==> config.mk <==
export PLATFORM = asap7
export DESIGN_NAME = reg_writeback_unit
export DESIGN_NICKNAME = d
export VERILOG_FILES = /design/src/rtl/wb_defs_pkg.sv /design/src/rtl/wb_fifo.sv /design/src/rtl/reg_writeback_unit.sv
export SDC_FILE = /design/constraint.sdc
export NUM_CORES = 1
export LEC_CHECK = 0
export ABC_CLOCK_PERIOD_IN_PS = 795
export BUFFER_PORTS_ARGS = -buffer_cell BUFx3_ASAP7_75t_R
export CAP_MARGIN = 15
export CELL_PAD_IN_SITES_DETAIL_PLACEMENT = 1
export CELL_PAD_IN_SITES_GLOBAL_PLACEMENT = 2
export CORE_AREA = 1.5 1.5 19.3 19.5
export CORNER = TC
export DETAILED_ROUTE_END_ITERATION = 10
export DIE_AREA = 0 0 20.8 21
export PLACE_DENSITY = 0.71
export SYNTH_ARGS = -nofsm -noshare
export SYNTH_HDL_FRONTEND = slang
export SYNTH_SLANG_ARGS = --single-unit
==> constraint.sdc <==
# times in ps, capacitances in fF
create_clock -name clk -period 795 [get_ports clk]
set_input_delay 39.75 -clock clk [delete_from_list [all_inputs] [get_ports clk]]
set_output_delay 39.75 -clock clk [all_outputs]
set_load 2 [all_outputs]
==> src/rtl/wb_defs_pkg.sv <==
// ============================================================================
// Module      : wb_defs_pkg
// Description : Shared widths for the register write-back path. A queued
//               entry is laid out as {reg, data}: register index in the high
//               bits, write data in the low bits.
// Revision    : 1.0 - initial release
// ============================================================================
`default_nettype none

package wb_defs_pkg;
    localparam int WB_DATA_W   = 16;
    localparam int WB_ADDR_W   = 4;
    localparam int WB_NUM_REGS = 1 << WB_ADDR_W;
    localparam int WB_DEPTH    = 4;
    localparam int WB_ENTRY_W  = WB_ADDR_W + WB_DATA_W;
endpackage

`default_nettype wire

==> src/rtl/wb_fifo.sv <==
// ============================================================================
// Module      : wb_fifo
// Description : In-order FIFO of {reg, data} entries. Wrap-around index
//               pointers plus an occupancy counter. Every slot's register
//               field and valid bit are exported so the parent can build
//               a hazard mask.
// Revision    : 1.0 - initial release
// ============================================================================
`default_nettype none

module wb_fifo #(
    parameter int DATA_W = wb_defs_pkg::WB_DATA_W,
    parameter int ADDR_W = wb_defs_pkg::WB_ADDR_W,
    parameter int DEPTH  = wb_defs_pkg::WB_DEPTH
) (
    input  logic                     clk,
    input  logic                     rst,
    input  logic                     push,
    input  logic [ADDR_W-1:0]        push_reg,
    input  logic [DATA_W-1:0]        push_data,
    input  logic                     pop,
    output logic [ADDR_W-1:0]        head_reg,
    output logic [DATA_W-1:0]        head_data,
    output logic [DEPTH*ADDR_W-1:0]  entry_regs,
    output logic [DEPTH-1:0]         entry_valid,
    output logic [$clog2(DEPTH):0]   count,
    output logic                     full,
    output logic                     empty
);
    localparam int PTR_W   = $clog2(DEPTH);
    localparam int ENTRY_W = ADDR_W + DATA_W;

    logic [ENTRY_W-1:0] mem_q [DEPTH];
    logic [ENTRY_W-1:0] mem_d [DEPTH];
    logic [PTR_W-1:0]   head_q, head_d;
    logic [PTR_W-1:0]   tail_q, tail_d;
    logic [PTR_W:0]     count_q, count_d;
    logic               push_ok, pop_ok;

    assign full    = (count_q == (PTR_W+1)'(DEPTH));
    assign empty   = (count_q == '0);
    assign count   = count_q;
    assign push_ok = push && !full;
    assign pop_ok  = pop && !empty;

    assign head_reg  = mem_q[head_q][ENTRY_W-1:DATA_W];
    assign head_data = mem_q[head_q][DATA_W-1:0];

    // A slot is live when its distance from the head is below the occupancy.
    generate
        for (genvar i = 0; i < DEPTH; i++) begin : g_entry
            logic [PTR_W-1:0] offset;
            assign offset = PTR_W'(i) - head_q;
            assign entry_valid[i] = ({1'b0, offset} < count_q);
            assign entry_regs[i*ADDR_W +: ADDR_W] = mem_q[i][ENTRY_W-1:DATA_W];
        end
    endgenerate

    // Next-state: write at tail, advance head on pop, track occupancy.
    always_comb begin
        mem_d   = mem_q;
        head_d  = head_q;
        tail_d  = tail_q;
        count_d = count_q;
        if (push_ok) begin
            mem_d[tail_q] = {push_reg, push_data};
            tail_d        = tail_q + 1'b1;
        end
        if (pop_ok) begin
            head_d = head_q + 1'b1;
        end
        case ({push_ok, pop_ok})
            2'b10:   count_d = count_q + 1'b1;
            2'b01:   count_d = count_q - 1'b1;
            default: count_d = count_q;
        endcase
    end

    // Storage and pointer registers; reset discards everything queued.
    always_ff @(posedge clk or posedge rst) begin
        if (rst) begin
            for (int i = 0; i < DEPTH; i++) begin
                mem_q[i] <= '0;
            end
            head_q  <= '0;
            tail_q  <= '0;
            count_q <= '0;
        end else begin
            mem_q   <= mem_d;
            head_q  <= head_d;
            tail_q  <= tail_d;
            count_q <= count_d;
        end
    end
endmodule

`default_nettype wire

==> src/rtl/reg_writeback_unit.sv <==
// ============================================================================
// Module      : reg_writeback_unit
// Description : Write-side initiator for the register bank. Arbitrates the
//               load and ALU result streams (load first), queues them in
//               order and drains one registered bank write per clock.
//               Publishes a pending-write mask for hazard stalls.
// Revision    : 1.0 - initial release
// ============================================================================
`default_nettype none

module reg_writeback_unit #(
    parameter int DATA_W = wb_defs_pkg::WB_DATA_W,
    parameter int ADDR_W = wb_defs_pkg::WB_ADDR_W,
    parameter int DEPTH  = wb_defs_pkg::WB_DEPTH
) (
    input  logic                      clk,
    input  logic                      rst,
    input  logic                      alu_valid,
    output logic                      alu_ready,
    input  logic [ADDR_W-1:0]         alu_reg,
    input  logic [DATA_W-1:0]         alu_data,
    input  logic                      mem_valid,
    output logic                      mem_ready,
    input  logic [ADDR_W-1:0]         mem_reg,
    input  logic [DATA_W-1:0]         mem_data,
    output logic [ADDR_W-1:0]         regC,
    output logic [DATA_W-1:0]         dado,
    output logic                      RW,
    output logic [(1<<ADDR_W)-1:0]    pend_mask,
    output logic [$clog2(DEPTH):0]    count,
    output logic                      full
);
    import wb_defs_pkg::*;

    logic                    fifo_push, fifo_empty;
    logic [ADDR_W-1:0]       push_reg, head_reg;
    logic [DATA_W-1:0]       push_data, head_data;
    logic [DEPTH*ADDR_W-1:0] entry_regs;
    logic [DEPTH-1:0]        entry_valid;

    logic [ADDR_W-1:0]       regc_q, regc_d;
    logic [DATA_W-1:0]       dado_q, dado_d;
    logic                    rw_q, rw_d;

    // Fixed-priority arbiter: a pending load always wins over the ALU.
    always_comb begin
        mem_ready = !full;
        alu_ready = !full && !mem_valid;
        fifo_push = (mem_valid || alu_valid) && !full;
        push_reg  = mem_valid ? mem_reg  : alu_reg;
        push_data = mem_valid ? mem_data : alu_data;
    end

    wb_fifo #(
        .DATA_W (DATA_W),
        .ADDR_W (ADDR_W),
        .DEPTH  (DEPTH)
    ) u_fifo (
        .clk         (clk),
        .rst         (rst),
        .push        (fifo_push),
        .push_reg    (push_reg),
        .push_data   (push_data),
        .pop         (!fifo_empty),
        .head_reg    (head_reg),
        .head_data   (head_data),
        .entry_regs  (entry_regs),
        .entry_valid (entry_valid),
        .count       (count),
        .full        (full),
        .empty       (fifo_empty)
    );

    // Drain stage: present the head for one cycle; hold index/data when idle.
    always_comb begin
        rw_d   = !fifo_empty;
        regc_d = fifo_empty ? regc_q : head_reg;
        dado_d = fifo_empty ? dado_q : head_data;
    end

    // Bank port registers; async reset keeps RW low while rst is high.
    always_ff @(posedge clk or posedge rst) begin
        if (rst) begin
            rw_q   <= 1'b0;
            regc_q <= '0;
            dado_q <= '0;
        end else begin
            rw_q   <= rw_d;
            regc_q <= regc_d;
            dado_q <= dado_d;
        end
    end

    assign RW   = rw_q;
    assign regC = regc_q;
    assign dado = dado_q;

    // Hazard mask: every queued destination plus the write now on the port.
    always_comb begin
        pend_mask = '0;
        for (int i = 0; i < DEPTH; i++) begin
            if (entry_valid[i]) begin
                pend_mask[entry_regs[i*ADDR_W +: ADDR_W]] = 1'b1;
            end
        end
        if (rw_q) begin
            pend_mask[regc_q] = 1'b1;
        end
    end
endmodule

`default_nettype wire

== Word-level counts from Yosys, hierarchy flattened ==
Cells that the tools add are included.
Cells by class
  add/subtract/negate cells: 8
  magnitude comparators: 17
  equality and inequality tests: 3
  mux-type cells: 24
  bitwise gates (word level): 6
  reduce and logical (&&, ||, !) cells: 15
Operators by type and width (count)
  16-bit two-way mux: 6
  80-bit bitwise mux: 1
  16-bit bitwise OR: 4
  20-bit two-way mux: 3
  20-bit binary-select mux with 2-bit select: 1
  20-bit demux with 2-bit select: 1
  4-bit by 5-bit less-than comparator with 1-bit output (second input constant): 5
  1-bit demux with 4-bit select: 5
  4-bit by 1-bit greater-or-equal comparator with 1-bit output (second input constant): 5
  2-bit by 3-bit less-than comparator with 1-bit output: 4
  1-bit logical AND: 9
  3-bit greater-or-equal comparator (second input constant): 2
  2-bit inverter with 3-bit output: 2
  3-bit case mux with 2 select lines: 1
  1-bit two-way mux: 5
  2-bit by 1-bit adder with 2-bit output (second input constant): 2
  4-bit two-way mux: 1
  1-bit by 2-bit subtractor with 2-bit output (first input constant): 2
  2-bit subtractor (first input constant): 2
  3-bit by 1-bit adder with 3-bit output (second input constant): 1
  3-bit == test (second input constant): 1
  1-bit logical NOT: 3
  3-bit logical NOT: 1
  3-bit by 1-bit less-than comparator with 1-bit output (second input constant): 1
  5 further kinds: 5
Word-level totals
  bits in registers: 108
  bits of input ports: 44
  output and inout bits: 43
  logic and storage cells: 83

== Logic depth before layout (Yosys ltp) ==
Gate-level depths: netlist of run 1.
  word-level depth: 13
  mapped depth: 7
  depth with buffers taken out: 5

== By module ==
A second synthesis of run 1 with hierarchy kept.
Second synthesis, totals
  cells, all modules: 745
  area total of the unflattened synthesis: 99.129 um^2
By module, submodules not included
  wb_fifo: instances 1, cells an instance 487, area each 70.567 um^2, seq. area each 32.980 um^2
  reg_writeback_unit: instances 1, cells an instance 258, area each 28.562 um^2, seq. area each 7.961 um^2

== Worst setup path before layout of run 1 ==
No wires, ideal clock.
  path type: reg2out
  from: register u_fifo.count_q[1] (netlist: u_fifo.count[1])
  to: output pend_mask[12]
  data arrival time: 268.3 ps
  data required time: 755.2 ps
  slack: 486.9 ps
  cell stages (with the launch flop): 7
  path buffers: 1
  cells stage by stage: DFFASRHQNx1 -> INVx4 -> OA211x2 -> OR3x2 -> BUFx6f -> AO32x1 -> OR3x1
Between the ends
  longest elaborated chain between the ends: 10
  elaborated cells on any way between the ends: 13
  those cells by class: order compare (4); mux (5); bitwise (4)
Ends and longest elaborated chain
  start: declaration: line wb_fifo.sv:37  | logic [PTR_W:0] count_q, count_d;
  start signal: assignment: line wb_fifo.sv:92  | count_q <= count_d;
  2-bit by 3-bit less-than comparator with 1-bit output: line wb_fifo.sv:54  | assign entry_valid[i] = ({1'b0, offset} < count_q);
  16-bit two-way mux: line reg_writeback_unit.sv:102  | if (entry_valid[i]) begin
  16-bit bitwise OR (no line)
  16-bit two-way mux: line reg_writeback_unit.sv:102
  16-bit bitwise OR (no line)
  16-bit two-way mux: line reg_writeback_unit.sv:102
  16-bit bitwise OR (no line)
  16-bit two-way mux *: line reg_writeback_unit.sv:102
  16-bit bitwise OR (no line)
  16-bit two-way mux *: line reg_writeback_unit.sv:106  | if (rw_q) begin
  end: declaration: line reg_writeback_unit.sv:29  | output logic [(1<<ADDR_W)-1:0] pend_mask,
Mark *: on every way between the ends. The rest lies on a longest branch, timed or not.

== Worst setup path in the final report of run 1 ==
  from: register u_fifo.head_q[1]
  to: output pend_mask[15]
Between the ends
  longest elaborated chain between the ends: 11
  elaborated cells on any way between the ends: 17
  those cells by class: add/sub (4); order compare (4); mux (5); bitwise (4)
Ends and longest elaborated chain
  start: declaration: line wb_fifo.sv:35  | logic [PTR_W-1:0] head_q, head_d;
  start signal: assignment: line wb_fifo.sv:85  | head_q <= '0;
  start signal: assignment: line wb_fifo.sv:90  | head_q <= head_d;
  1-bit by 2-bit subtractor with 2-bit output: line wb_fifo.sv:53  | assign offset = PTR_W'(i) - head_q;
  2-bit by 3-bit less-than comparator with 1-bit output: line wb_fifo.sv:54
  16-bit two-way mux: line reg_writeback_unit.sv:102
  16-bit bitwise OR (no line)
  16-bit two-way mux: line reg_writeback_unit.sv:102
  16-bit bitwise OR (no line)
  16-bit two-way mux: line reg_writeback_unit.sv:102
  16-bit bitwise OR (no line)
  16-bit two-way mux *: line reg_writeback_unit.sv:102
  16-bit bitwise OR (no line)
  16-bit two-way mux *: line reg_writeback_unit.sv:106
Marked as above.

==> run summary, run 1 <==
### Floorplan
* 317 µm² — Core Region
* 437 µm² — overall die area
* 29.5% — initial core utilization
* 20.8 µm — Die Width
* 66 — Row Count
* 87 — number of primary I/O pins
* 21 µm — height of the chip

### Detailed routing
* 171 — violation count after the first detailed-routing iteration
* 2.32 µm — final routed wire length divided by cell count
* 2310 µm — wirelength, routed
* 3 — First-pass DRT Iterations
* 6.93 — ratio of routed vias to standard cells
* 165 µm — M4 WL
* 1030 µm — length of routed M3 wiring
* 0 — antenna viol nets, final
* 6,920 — total vias in the final route
* 0 — final routed DRC violation total
* 1060 µm — routed length on M2

### STA
* 0 ps — Final TNS setup
* 0 — count of final max-slew check failures
* 0 — Final setup violation count
* 16.4% — Slew HR
* false — RSZ-0062 raised after global routing
* 0 — hold violation total from the final report
* 69.7% — Period Utilization, post-route
* 267 ps — transition time of the tightest slew-check pin
* 554 ps — min cycle time layout
* 8.89 ps — Worst Hold Slack
* 6.63 ps — setup skew after layout
* 1810 MHz — fmax

### Synthesis
* 0.134 µm² — average instance area after synthesis
* 100% — share of synthesized registers carrying an async set or reset
* 43.8% — Yosys top cell area share
* 43.8% — sequential-to-total area share from yosys stat
* NAND2x1_ASAP7_75t_R — most frequently used cell type in the post-synthesis netlist
* DFFASRHQNx1_ASAP7_75t_R — leading register cell type out of synthesis
* 93.5 µm² — Netlist Area Pre-Place
* DFFASRHQNx1_ASAP7_75t_R, NAND2x1_ASAP7_75t_R, OA21x2_ASAP7_75t_R — cell types with the largest area share after synthesis
* DFFASRHQNx1_ASAP7_75t_R — most area-hungry cell type in the Yosys netlist
* 1 — yosys synthesis warning count
* NAND2x1_ASAP7_75t_R, DFFASRHQNx1_ASAP7_75t_R, OA21x2_ASAP7_75t_R, INVx1_ASAP7_75t_R, AND2x2_ASAP7_75t_R — top post-synthesis cells by count
* 108 — flops & latches, synth
* 29 — Cell variety after synth
* 699 — instance count of the mapped netlist

### CTS
* 2 — maximum buffer depth of the clock tree
* 31 ps — clock input transition at the sequential cells of the worst setup and hold paths
* 0 — number of buffers inserted to repair setup after CTS
* 3 — H-tree level count
* 1 — hold-fix buffers at CTS
* 0 — Resized cells post-CTS
* 9 — TritonCTS buffer count
* 70 ps — clock latency on the worst-skew pair
* done — TritonCTS clock tree
* 108 — clock sink count
* BUFx4_ASAP7_75t_R — CTS Root Cell

### Cells and area
* 1,832 — count of fill cells added during filler insertion
* 0 — number of diodes
* 35.9% — fraction of layout instances using a drive strength above 1
* 16.1% — area growth from synthesis to layout
* 906 — count of nets after finishing
* 40.9 µm² — sequential cell area in the final layout
* 45.2 µm² — total area of multi-input combinational cells

### Power and ir drop
* 1.62 mV — worst voltage drop across the vdd grid
* 75.1 nW — leakage power of the design
* 8810 nW/µm² — Power Dens Cells

### Place
* 86 — Port Buf Inserts
* 1660 µm — dpl hpwl
* 0.588 — global placer's final weighted congestion

### Global route
* 6.41% — GRT Total Usage
* 0 — overall overflow remaining after global route
* 6,195 — number of global-route vias before repair
* 82 — largest net degree at the start of global routing
* 3540 µm — first-pass GRT wire length

### Setup path
* flop to output pin — type of the worst setup path
* 755 ps — Data required, critical path
* flop — Worst setup SP type
* output pin — CP endpoint kind
* 26 — crit path max fanout
* 514 ps — critical path arrival

### Run
* 0 — number of violations of the max-capacitance limit

### Worst hold path
* primary input to async pin — worst hold path class

### Outcome
* finished clean — status

worst max-delay path: stages, from the launching register on:
cell,delay [ps]
DFFASRHQNx1_ASAP7_75t_R,129
INVx1_ASAP7_75t_R,120
AO31x2_ASAP7_75t_R,57
NOR3x1_ASAP7_75t_R,27
AO32x1_ASAP7_75t_R,37
OR4x1_ASAP7_75t_R,41
BUFx3_ASAP7_75t_R,23
kinds of logic after synthesis:
group / after synthesis / synth area share (%)
xor+xnor: 3 / 0.515
compound gates: 194 / 22.0
simple gates: 268 / 25.8
flops: 108 / 43.8
buf+inv: 125 / 7.80
other cells: 1 / 0.0468
state kept, by name, summed over array words and instances (netlist names):
signal / flops
RW: 1
dado: 16
regC: 4
u_fifo.count: 3
u_fifo.entry_regs: 16
u_fifo.head_q: 2
u_fifo.mem_q: 64
u_fifo.tail_q: 2
layout make-up:
class / instances / share of cell area (%)
Inverter: 77 / 3.22
Sequential cell: 108 / 37.7
Clock inverter: 4 / 0.591
Tie cell: 108 / 4.35
Timing Repair Buffer: 93 / 7.48
Clock buffer: 12 / 1.41
Tap cell: 132 / 3.55
Multi-Input combinational cell: 465 / 41.7
report_power, final:
group	switching, mW	total, mW	internal (mW)
sequential	0.0801	0.361	0.281
clock	0.0571	0.0969	0.0398
combinational	0.233	0.499	0.266
total	0.370	0.956	0.587
per-stage QoR:
step	area (µm²)	setup slack (ps)	utilization, %	std cells	power, mW
after global routing	109	218	34.3	999	0.995
after floorplan	98.2	467	-	806	0.779
after global placement	106	322	33.6	982	0.866
after CTS	109	239	34.3	999	0.962
after detailed placement	106	321	33.6	982	0.867
final	109	241	34.3	999	0.956
worst paths after layout:
check,from,cells past startpoint,end,slack [ps]
setup / recovery,u_fifo.head_q[1],6,pend_mask[15],241
max in group asynchronous,rst,4,u_fifo.mem_q[13],631
hold reg to reg,u_fifo.mem_q[44],2,u_fifo.mem_q[44],68
setup reg to reg,u_fifo.count[0],3,dado[11],378
hold / removal,rst,3,dado[8],9
min in group clk,alu_data[10],3,u_fifo.mem_q[50],12
metal layers:
metal,part of all wire [%],global-route usage [%],vias up
M1,-,-,2576
M2,46,16.3,3976
M3,45,11.9,319
M4,7.1,1.64,49
M5,2.2,1.52,0
M6,0,0,0
M7,0,0,-
placed cells by master (no fill, tap or decap), types with 33 or more instances in the layout:
master / count
AND2x2_ASAP7_75t_R: 49
BUFx3_ASAP7_75t_R: 92
DFFASRHQNx1_ASAP7_75t_R: 108
INVx1_ASAP7_75t_R: 73
NAND2x1_ASAP7_75t_R: 123
OA211x2_ASAP7_75t_R: 42
OA21x2_ASAP7_75t_R: 100
OR3x1_ASAP7_75t_R: 33
TIEHIx1_ASAP7_75t_R: 108
Power figures use the tool's default switching activity.
==> run 2: changes to the inputs <==
- ABC_AREA: unset -> 1
- ABC_CLOCK_PERIOD_IN_PS: 795 -> 465
- CORE_AREA: 1.5 1.5 19.3 19.5 -> 1.5 1.5 20 20.2
- DIE_AREA: 0 0 20.8 21 -> 0 0 21.5 21.7
- PLACE_DENSITY: 0.71 -> 0.72
- clock period: 795 -> 465 ps (I/O delays scaled with it)
==> run 2 against run 1 <==
Non-clock buffer count up 7. Via count down 0.46%. Worst hold slack worse by 2.5 ps. Wire length up 2.9%. First-iteration DRC count down 16%. Combinational power up 65%. Total power up 62%. Sequential power up 63%. Clock skew down 1.2 ps. Global-route usage down 0.11 points. Worst setup slack worse by 210 ps. Critical path type unchanged. Critical endpoint is now pend_mask[14]. Highest routed layer unchanged.
==> run summary, run 2 <==
### Outcome
* finished clean — status

### Power and ir drop
* 47.3% — Net Sw Frac, +8.6 points
* 38.1% — portion of total power attributed to sequential cells, +0.4 points
* 79.3 nW — leakage power of the design, +5.5%
* 13,200 nW/µm² — Power Dens Cells, +50%
* 814 µW — internal portion of total power, +39%
* 2.66 mV — worst voltage drop across the vdd grid, +64%
* 8.6% — clock network fraction of total power, -1.5 points
* 53.3% — Comb power frac, +1.1 points
* 731 µW — NetSw, +98%

### STA
* 92.4% — Period Utilization, post-route
* false — RSZ-0062 raised after global routing
* 261 ps — transition time of the tightest slew-check pin, -6.48 ps
* 35.1 ps — worst-case setup margin in the final layout, -206 ps
* 5.45 ps — setup skew after layout, -1.18 ps
* 0 — hold violation total from the final report, unchanged
* 6.42 ps — Worst Hold Slack, -2.47 ps
* 430 ps — min cycle time layout
* 0 ps — Final TNS setup, unchanged
* 0 — count of final max-slew check failures, unchanged
* 2330 MHz — fmax
* 0 — Final setup violation count, unchanged
* 18.4% — Slew HR, +2.0 points

### CTS
* 68 ps — clock latency on the worst-skew pair, -2 ps
* 2 — hold-fix buffers at CTS, +1
* 2 — maximum buffer depth of the clock tree, unchanged
* 0 — number of buffers inserted to repair setup after CTS, unchanged
* 3 — H-tree level count, unchanged
* BUFx4_ASAP7_75t_R — CTS Root Cell
* done — TritonCTS clock tree
* 9 — TritonCTS buffer count, unchanged
* 29 ps — clock input transition at the sequential cells of the worst setup and hold paths, -2 ps
* 108 — clock sink count, unchanged
* 0 — Resized cells post-CTS, unchanged

### Synthesis
* DFFASRHQNx1_ASAP7_75t_R, NAND2x1_ASAP7_75t_R, OAI21x1_ASAP7_75t_R — cell types with the largest area share after synthesis
* 737 — instance count of the mapped netlist, +5.4%
* 32 — Cell variety after synth, +10%
* 108 — flops & latches, synth, unchanged
* 1 — yosys synthesis warning count, unchanged
* 40.5% — Yosys top cell area share, -3.3 points
* 100% — share of synthesized registers carrying an async set or reset, unchanged
* NAND2x1_ASAP7_75t_R, OAI21x1_ASAP7_75t_R, DFFASRHQNx1_ASAP7_75t_R, INVx1_ASAP7_75t_R, AND2x2_ASAP7_75t_R — top post-synthesis cells by count
* 101 µm² — Netlist Area Pre-Place, +8.2%
* NAND2x1_ASAP7_75t_R — most frequently used cell type in the post-synthesis netlist
* 40.5% — sequential-to-total area share from yosys stat, -3.3 points
* 0.137 µm² — average instance area after synthesis, +2.6%
* DFFASRHQNx1_ASAP7_75t_R — leading register cell type out of synthesis
* DFFASRHQNx1_ASAP7_75t_R — most area-hungry cell type in the Yosys netlist

### Floorplan
* 21.5 µm — Die Width, +3.4%
* 467 µm² — overall die area, +6.8%
* 339 µm² — Core Region, +7.1%
* 87 — number of primary I/O pins, unchanged
* 68 — Row Count, +3.0%
* 21.7 µm — height of the chip, +3.3%
* 29.8% — initial core utilization, +0.30 points

### Place
* 1,037 — number of placed instances, taps included, +5.6%
* 1790 µm — dpl hpwl, +7.8%
* 109 ps — Setup Slack @ Placement, -213 ps
* 86 — Port Buf Inserts, unchanged
* 0.539 — global placer's final weighted congestion, -8.4%

### Setup path
* BUFx3, AOI21x1, NAND2x2, NAND2x2, INVx2, NAND2x1, AND2x2, NAND2x1, BUFx3 — chain of cells forming the critical path
* 15 — crit path max fanout, -42%
* 72 ps — Largest stage delay, worst path, -58 ps
* 407 ps — critical path arrival, -108 ps
* output pin — CP endpoint kind
* DFFASRHQNx1_ASAP7_75t_R — CP max stage cell
* 3 — Buffers & Inverters on Critical Path, +1
* u_fifo.head_q[1] — CP Launch Point
* u_fifo.count[0] — Crit Reg-Reg Startpoint
* flop — Worst setup SP type
* flop to output pin — type of the worst setup path
* 442 ps — Data required, critical path, -314 ps
* simple AND/OR/NAND/NOR gates — gate family responsible for the most delay along the worst path

### Cells and area
* NAND2x1_ASAP7_75t_R — most frequent standard cell in the layout excluding fill and tap cells
* NAND2x1_ASAP7_75t_R, OAI21x1_ASAP7_75t_R, DFFASRHQNx1_ASAP7_75t_R, TIEHIx1_ASAP7_75t_R, BUFx3_ASAP7_75t_R — leading cell types in the layout, fill and taps excluded
* 0 — number of diodes, unchanged
* 1,055 — Non-Filler Instances, +5.6%
* 64 — Largest register FFs, unchanged
* 34.4% — Util after Layout, +0.17 points
* 23.3% — fraction of layout instances using a drive strength above 1, -13 points
* u_fifo.mem_q — Biggest register
* 959 — count of nets after finishing, +5.8%
* 15.5% — area growth from synthesis to layout

### Detailed routing
* 6.53 — ratio of routed vias to standard cells, -5.7%
* 2.26 µm — final routed wire length divided by cell count, -2.5%
* 0 — final routed DRC violation total, unchanged
* 0 — antenna viol nets, final, unchanged
* 6,888 — total vias in the final route, -0.46%
* 2380 µm — wirelength, routed, +2.9%
* 2 — First-pass DRT Iterations, -1
* 144 — violation count after the first detailed-routing iteration, -16%

### Global route
* 6,473 — number of global-route vias before repair, +4.5%
* 6.30% — GRT Total Usage, -0.11 points
* 69 — largest net degree at the start of global routing, -16%
* 3720 µm — first-pass GRT wire length, +5.1%
* 0 — overall overflow remaining after global route, unchanged

### Worst hold path
* alu_data[14] — hold_sp
* primary input to flop — worst hold path class

### Run
* 0 — number of violations of the max-capacitance limit, unchanged

run 2: changes by cell type after synthesis, sizes merged, moves of 34 or more:
cell / previous run / this run
OAI21: 0 / 109
OA21: 100 / 19
AOI21: 1 / 40
NOR2: 16 / 50
OA211: 42 / 8
run 2: tightest hold or removal path, cell delays in order:
cell                 delay, ps
BUFx3_ASAP7_75t_R           13
AO21x1_ASAP7_75t_R          29
NAND2x1_ASAP7_75t_R         18
OAI21x1_ASAP7_75t_R          9
run 2: kinds of logic (layout without fill, tap and decap cells):
group / after synthesis / after routing / synth area share, %
buffers and inverters: 110 / 185 / 6.50
AOI/OAI and AO/OA: 236 / 236 / 26.8
xor gates and xnor gates: 3 / 3 / 0.476
DFF: 108 / 108 / 40.5
other: 1 / 108 / 0.0433
and+or+nand+nor: 279 / 279 / 25.7
run 2: cell type report:
type,count,area (µm²)
fillers,1984,222
multi-input cells,518,53.6
flip-flops and latches,108,40.9
repair buffers,100,9.00
tie cells,108,4.72
well taps,136,3.97
inverters,70,3.24
clock buffers,13,1.21
clock inverters,2,0.146
run 2: per-stage QoR:
| stage | cell area, µm² | total power [mW] |
|---|---|---|
| after floorplan | 106 | 1.28 |
| after global placement | 115 | 1.43 |
| after detailed placement | 115 | 1.43 |
| after CTS | 117 | 1.56 |
| after global routing | 117 | 1.62 |
| final | 117 | 1.55 |
run 2: metal layers:
| metal | vias to the layer above | share of wire, % | wire (µm) | GRT usage [%] |
|---|---|---|---|---|
| M2 | 3988 | 44 | 1040 | 15.5 |
| M3 | 201 | 48 | 1150 | 12.2 |
| M1 | 2646 | - | - | - |
| M6 | 0 | 0 | 0 | 0 |
| M7 | - | 0 | 0 | 0 |
| M4 | 53 | 5.5 | 132 | 1.63 |
| M5 | 0 | 2.4 | 57 | 1.40 |
run 2: power by group through the flow:
stage | combinational, mW | clock [mW] | sequential (mW)
final | 0.823 | 0.133 | 0.589
after global routing | 0.877 | 0.145 | 0.601
after CTS | 0.835 | 0.136 | 0.591
after detailed placement | 0.833 | 0 | 0.601
after global placement | 0.828 | 0 | 0.599
after floorplan | 0.714 | 0 | 0.563
run 2: worst paths after layout:
path,end,depth (start not counted),slack (ps)
setup / recovery,pend_mask[14],9,35
hold reg to reg,u_fifo.mem_q[71],1,55
min in group asynchronous,dado[4],4,17
setup reg to reg,u_fifo.entry_regs[0],7,106
max in group asynchronous,regC[0],5,320
hold / removal,u_fifo.mem_q[34],4,6
==> run 3: changes to the inputs <==
- CTS_BUF_LIST: unset -> BUFx16f_ASAP7_75t_R
- TNS_END_PERCENT: unset -> 30
==> run 3 against run 2 <==
Sequential cell count did not move. Critical path depth did not move. Highest routed layer unchanged. Count of clock-buffer cells in the layout fell by 4. Total power rose by 7.1%. Maximum frequency rose by 5.8%. Largest power group unchanged. Sequential share of layout area fell by 0.48 points. Worst setup slack improved by 24 ps. Combinational power barely moved. Clock skew fell by 1.4 ps.
==> run summary, run 3 (synthesis gave the netlist of run 2 again) <==
### STA
* 0 — hold violation total from the final report, unchanged
* 2460 MHz — fmax, +5.8%
* 0 ps — Final TNS setup, unchanged
* 18.4% — Slew HR, -0.064 points
* 0 — count of final max-slew check failures, unchanged
* 4.05 ps — setup skew after layout, -1.40 ps
* 261 ps — transition time of the tightest slew-check pin, +0.206 ps
* 406 ps — min cycle time layout, -23.7 ps
* 87.3% — Period Utilization, post-route, -5.1 points
* false — RSZ-0062 raised after global routing
* 0 — Final setup violation count, unchanged

### Setup path
* 442 ps — Data required, critical path, about the same
* u_fifo.entry_regs[0] — endpoint of the lowest-slack register-to-register path
* 107 ps — worst reg2reg setup slack, about the same
* u_fifo.count[0] — Crit Reg-Reg Startpoint
* output pin — CP endpoint kind
* 15 — crit path max fanout, unchanged
* 67 ps — Largest stage delay, worst path, -5 ps
* 7 — worst reg-to-reg path cell count, unchanged
* flop to output pin — type of the worst setup path
* 383 ps — critical path arrival, -24 ps
* flop — Worst setup SP type
* u_fifo.head_q[1] — CP Launch Point
* DFFASRHQNx1_ASAP7_75t_R — CP max stage cell
* BUFx3, AOI21x1, NAND2x2, NAND2x2, INVx2, NAND2x1, AND2x2, NAND2x1, BUFx3 — chain of cells forming the critical path
* pend_mask[14] — capture point of the critical path

### Detailed routing
* 141 — violation count after the first detailed-routing iteration, -2.1%
* 126 µm — M4 WL, -4.5%
* 2.26 µm — final routed wire length divided by cell count, +0.16%
* 1140 µm — length of routed M3 wiring, -0.61%
* 1050 µm — routed length on M2, +0.48%
* 6.52 — ratio of routed vias to standard cells, -0.21%
* 2380 µm — wirelength, routed, -0.13%
* 2 — First-pass DRT Iterations, unchanged
* 0 — antenna viol nets, final, unchanged
* 0 — final routed DRC violation total, unchanged
* 6,854 — total vias in the final route, -0.49%

### Power and ir drop
* 82.4 nW — leakage power of the design, +4.0%
* 45.1% — Net Sw Frac, -2.2 points
* 908 µW — internal portion of total power, +12%
* 49.7% — Comb power frac, -3.6 points
* 35.8% — portion of total power attributed to sequential cells, -2.3 points
* 1.66 mW — total power consumption of the routed design, +7.1%
* 3.14 mV — worst voltage drop across the vdd grid, +18%
* 14,000 nW/µm² — Power Dens Cells, +5.6%
* 14.4% — clock network fraction of total power, +5.8 points
* 747 µW — NetSw, +2.1%

### Worst hold path
* primary input to async pin — worst hold path class

### CTS
* 0 — hold-fix buffers at CTS, -2
* 3 — H-tree level count, unchanged
* 9 — TritonCTS buffer count, unchanged
* BUFx16f_ASAP7_75t_R — CTS Root Cell
* 13 ps — clock input transition at the sequential cells of the worst setup and hold paths, -16 ps
* 0 — number of buffers inserted to repair setup after CTS, unchanged
* 49 ps — clock latency on the worst-skew pair, -19 ps
* 2 — maximum buffer depth of the clock tree, unchanged
* 108 — clock sink count, unchanged
* done — TritonCTS clock tree
* 0 — Resized cells post-CTS, unchanged

### Cells and area
* 0 — number of diodes, unchanged
* 64 — Largest register FFs, unchanged
* u_fifo.mem_q — Biggest register
* 956 — count of nets after finishing, -0.31%
* 1,981 — count of fill cells added during filler insertion, -0.15%
* 17.1% — area growth from synthesis to layout
* 22.6% — fraction of layout instances using a drive strength above 1, -0.69 points
* 118 µm² — post-route design area, +1.4%
* NAND2x1_ASAP7_75t_R — most frequent standard cell in the layout excluding fill and tap cells
* 34.9% — Util after Layout, +0.48 points
* NAND2x1_ASAP7_75t_R, OAI21x1_ASAP7_75t_R, DFFASRHQNx1_ASAP7_75t_R, TIEHIx1_ASAP7_75t_R, BUFx3_ASAP7_75t_R — leading cell types in the layout, fill and taps excluded

### Place
* 115 µm² — Cell Area, Placed, unchanged
* 0.539 — global placer's final weighted congestion, unchanged
* 86 — Port Buf Inserts, unchanged
* 1790 µm — dpl hpwl, unchanged

### Floorplan
* 21.5 µm — Die Width, unchanged
* 339 µm² — Core Region, unchanged
* 29.8% — initial core utilization, unchanged
* 68 — Row Count, unchanged
* 467 µm² — overall die area, unchanged
* 21.7 µm — height of the chip, unchanged
* 87 — number of primary I/O pins, unchanged

### Global route
* 0 — overall overflow remaining after global route, unchanged
* 6.28% — GRT Total Usage, -0.016 points
* 3710 µm — first-pass GRT wire length, -0.13%
* 69 — largest net degree at the start of global routing, unchanged
* 6,469 — number of global-route vias before repair, -0.062%

### Run
* 0 — number of violations of the max-capacitance limit, unchanged

### Outcome
* finished clean — status

-- run 3: cell types whose count changed in the layout (fill, tap and decap cells not counted) --
| cell | previous run | this run |
|---|---|---|
| INVx1_ASAP7_75t_R | 63 | 67 |
| BUFx2_ASAP7_75t_R | 7 | 0 |
| BUFx16f_ASAP7_75t_R | 0 | 9 |
| BUFx4_ASAP7_75t_R | 9 | 0 |
-- run 3: worst min path at each step --
stage                         start               to  slack, ps  cells after the start
global route                    rst          dado[4]          7                      2
finish                          rst          dado[4]          7                      2
detailed placement  u_fifo.mem_q[2]  u_fifo.mem_q[2]         56                      1
global placement    u_fifo.mem_q[0]  u_fifo.mem_q[0]         56                      1
CTS                             rst          dado[4]         18                      2
floorplan                 alu_valid  u_fifo.count[0]         51                      3
-- run 3: final cells by class --
| class | instances | area [µm²] | share of cell area (%) |
|---|---|---|---|
| multi-input combinational | 518 | 53.6 | 45.2 |
| sequential | 108 | 40.9 | 34.6 |
| timing repair buffer | 97 | 8.78 | 7.41 |
| tie | 108 | 4.72 | 3.99 |
| tap | 136 | 3.97 | 3.35 |
| inverter | 70 | 3.24 | 2.73 |
| clock buffer | 9 | 2.89 | 2.44 |
| clock inverter | 6 | 0.321 | 0.271 |
-- run 3: metrics by stage --
| stage | setup slack, ps | instances | hold WS (ps) |
|---|---|---|---|
| 6_report | 58.8 | 1052 | 6.52 |
| 5_1_grt | 40.9 | 1052 | 7.15 |
| 3_5_place_dp | 109 | 1037 | 56.3 |
| 4_1_cts | 55.0 | 1052 | 18.0 |
| 2_1_floorplan | 154 | 844 | 50.6 |
| 3_3_place_gp | 114 | 1037 | 55.9 |
-- run 3: worst max-delay path, delay by kind of cell (launching register included) --
kind	cells	cell delay, ps
and+or+nand+nor	5	111
buffers and inverters	3	97
DFF	1	67
AOI/OAI and AO/OA	1	54
-- run 3: power groups by stage --
stage	sequential, mW	clock, mW	combinational (mW)
5_1_grt	0.605	0.251	0.877
2_1_floorplan	0.563	0	0.714
4_1_cts	0.595	0.242	0.835
3_5_place_dp	0.601	0	0.833
6_report	0.593	0.239	0.823
3_3_place_gp	0.599	0	0.828
-- run 3: per-layer routing --
layer	global-route usage [%]	vias to the layer above	part of all wire (%)
M5	1.49	0	2.6
M2	15.5	3962	44
M6	0	0	0
M3	12.2	198	48
M7	0	-	0
M4	1.50	54	5.3
M1	-	2640	-
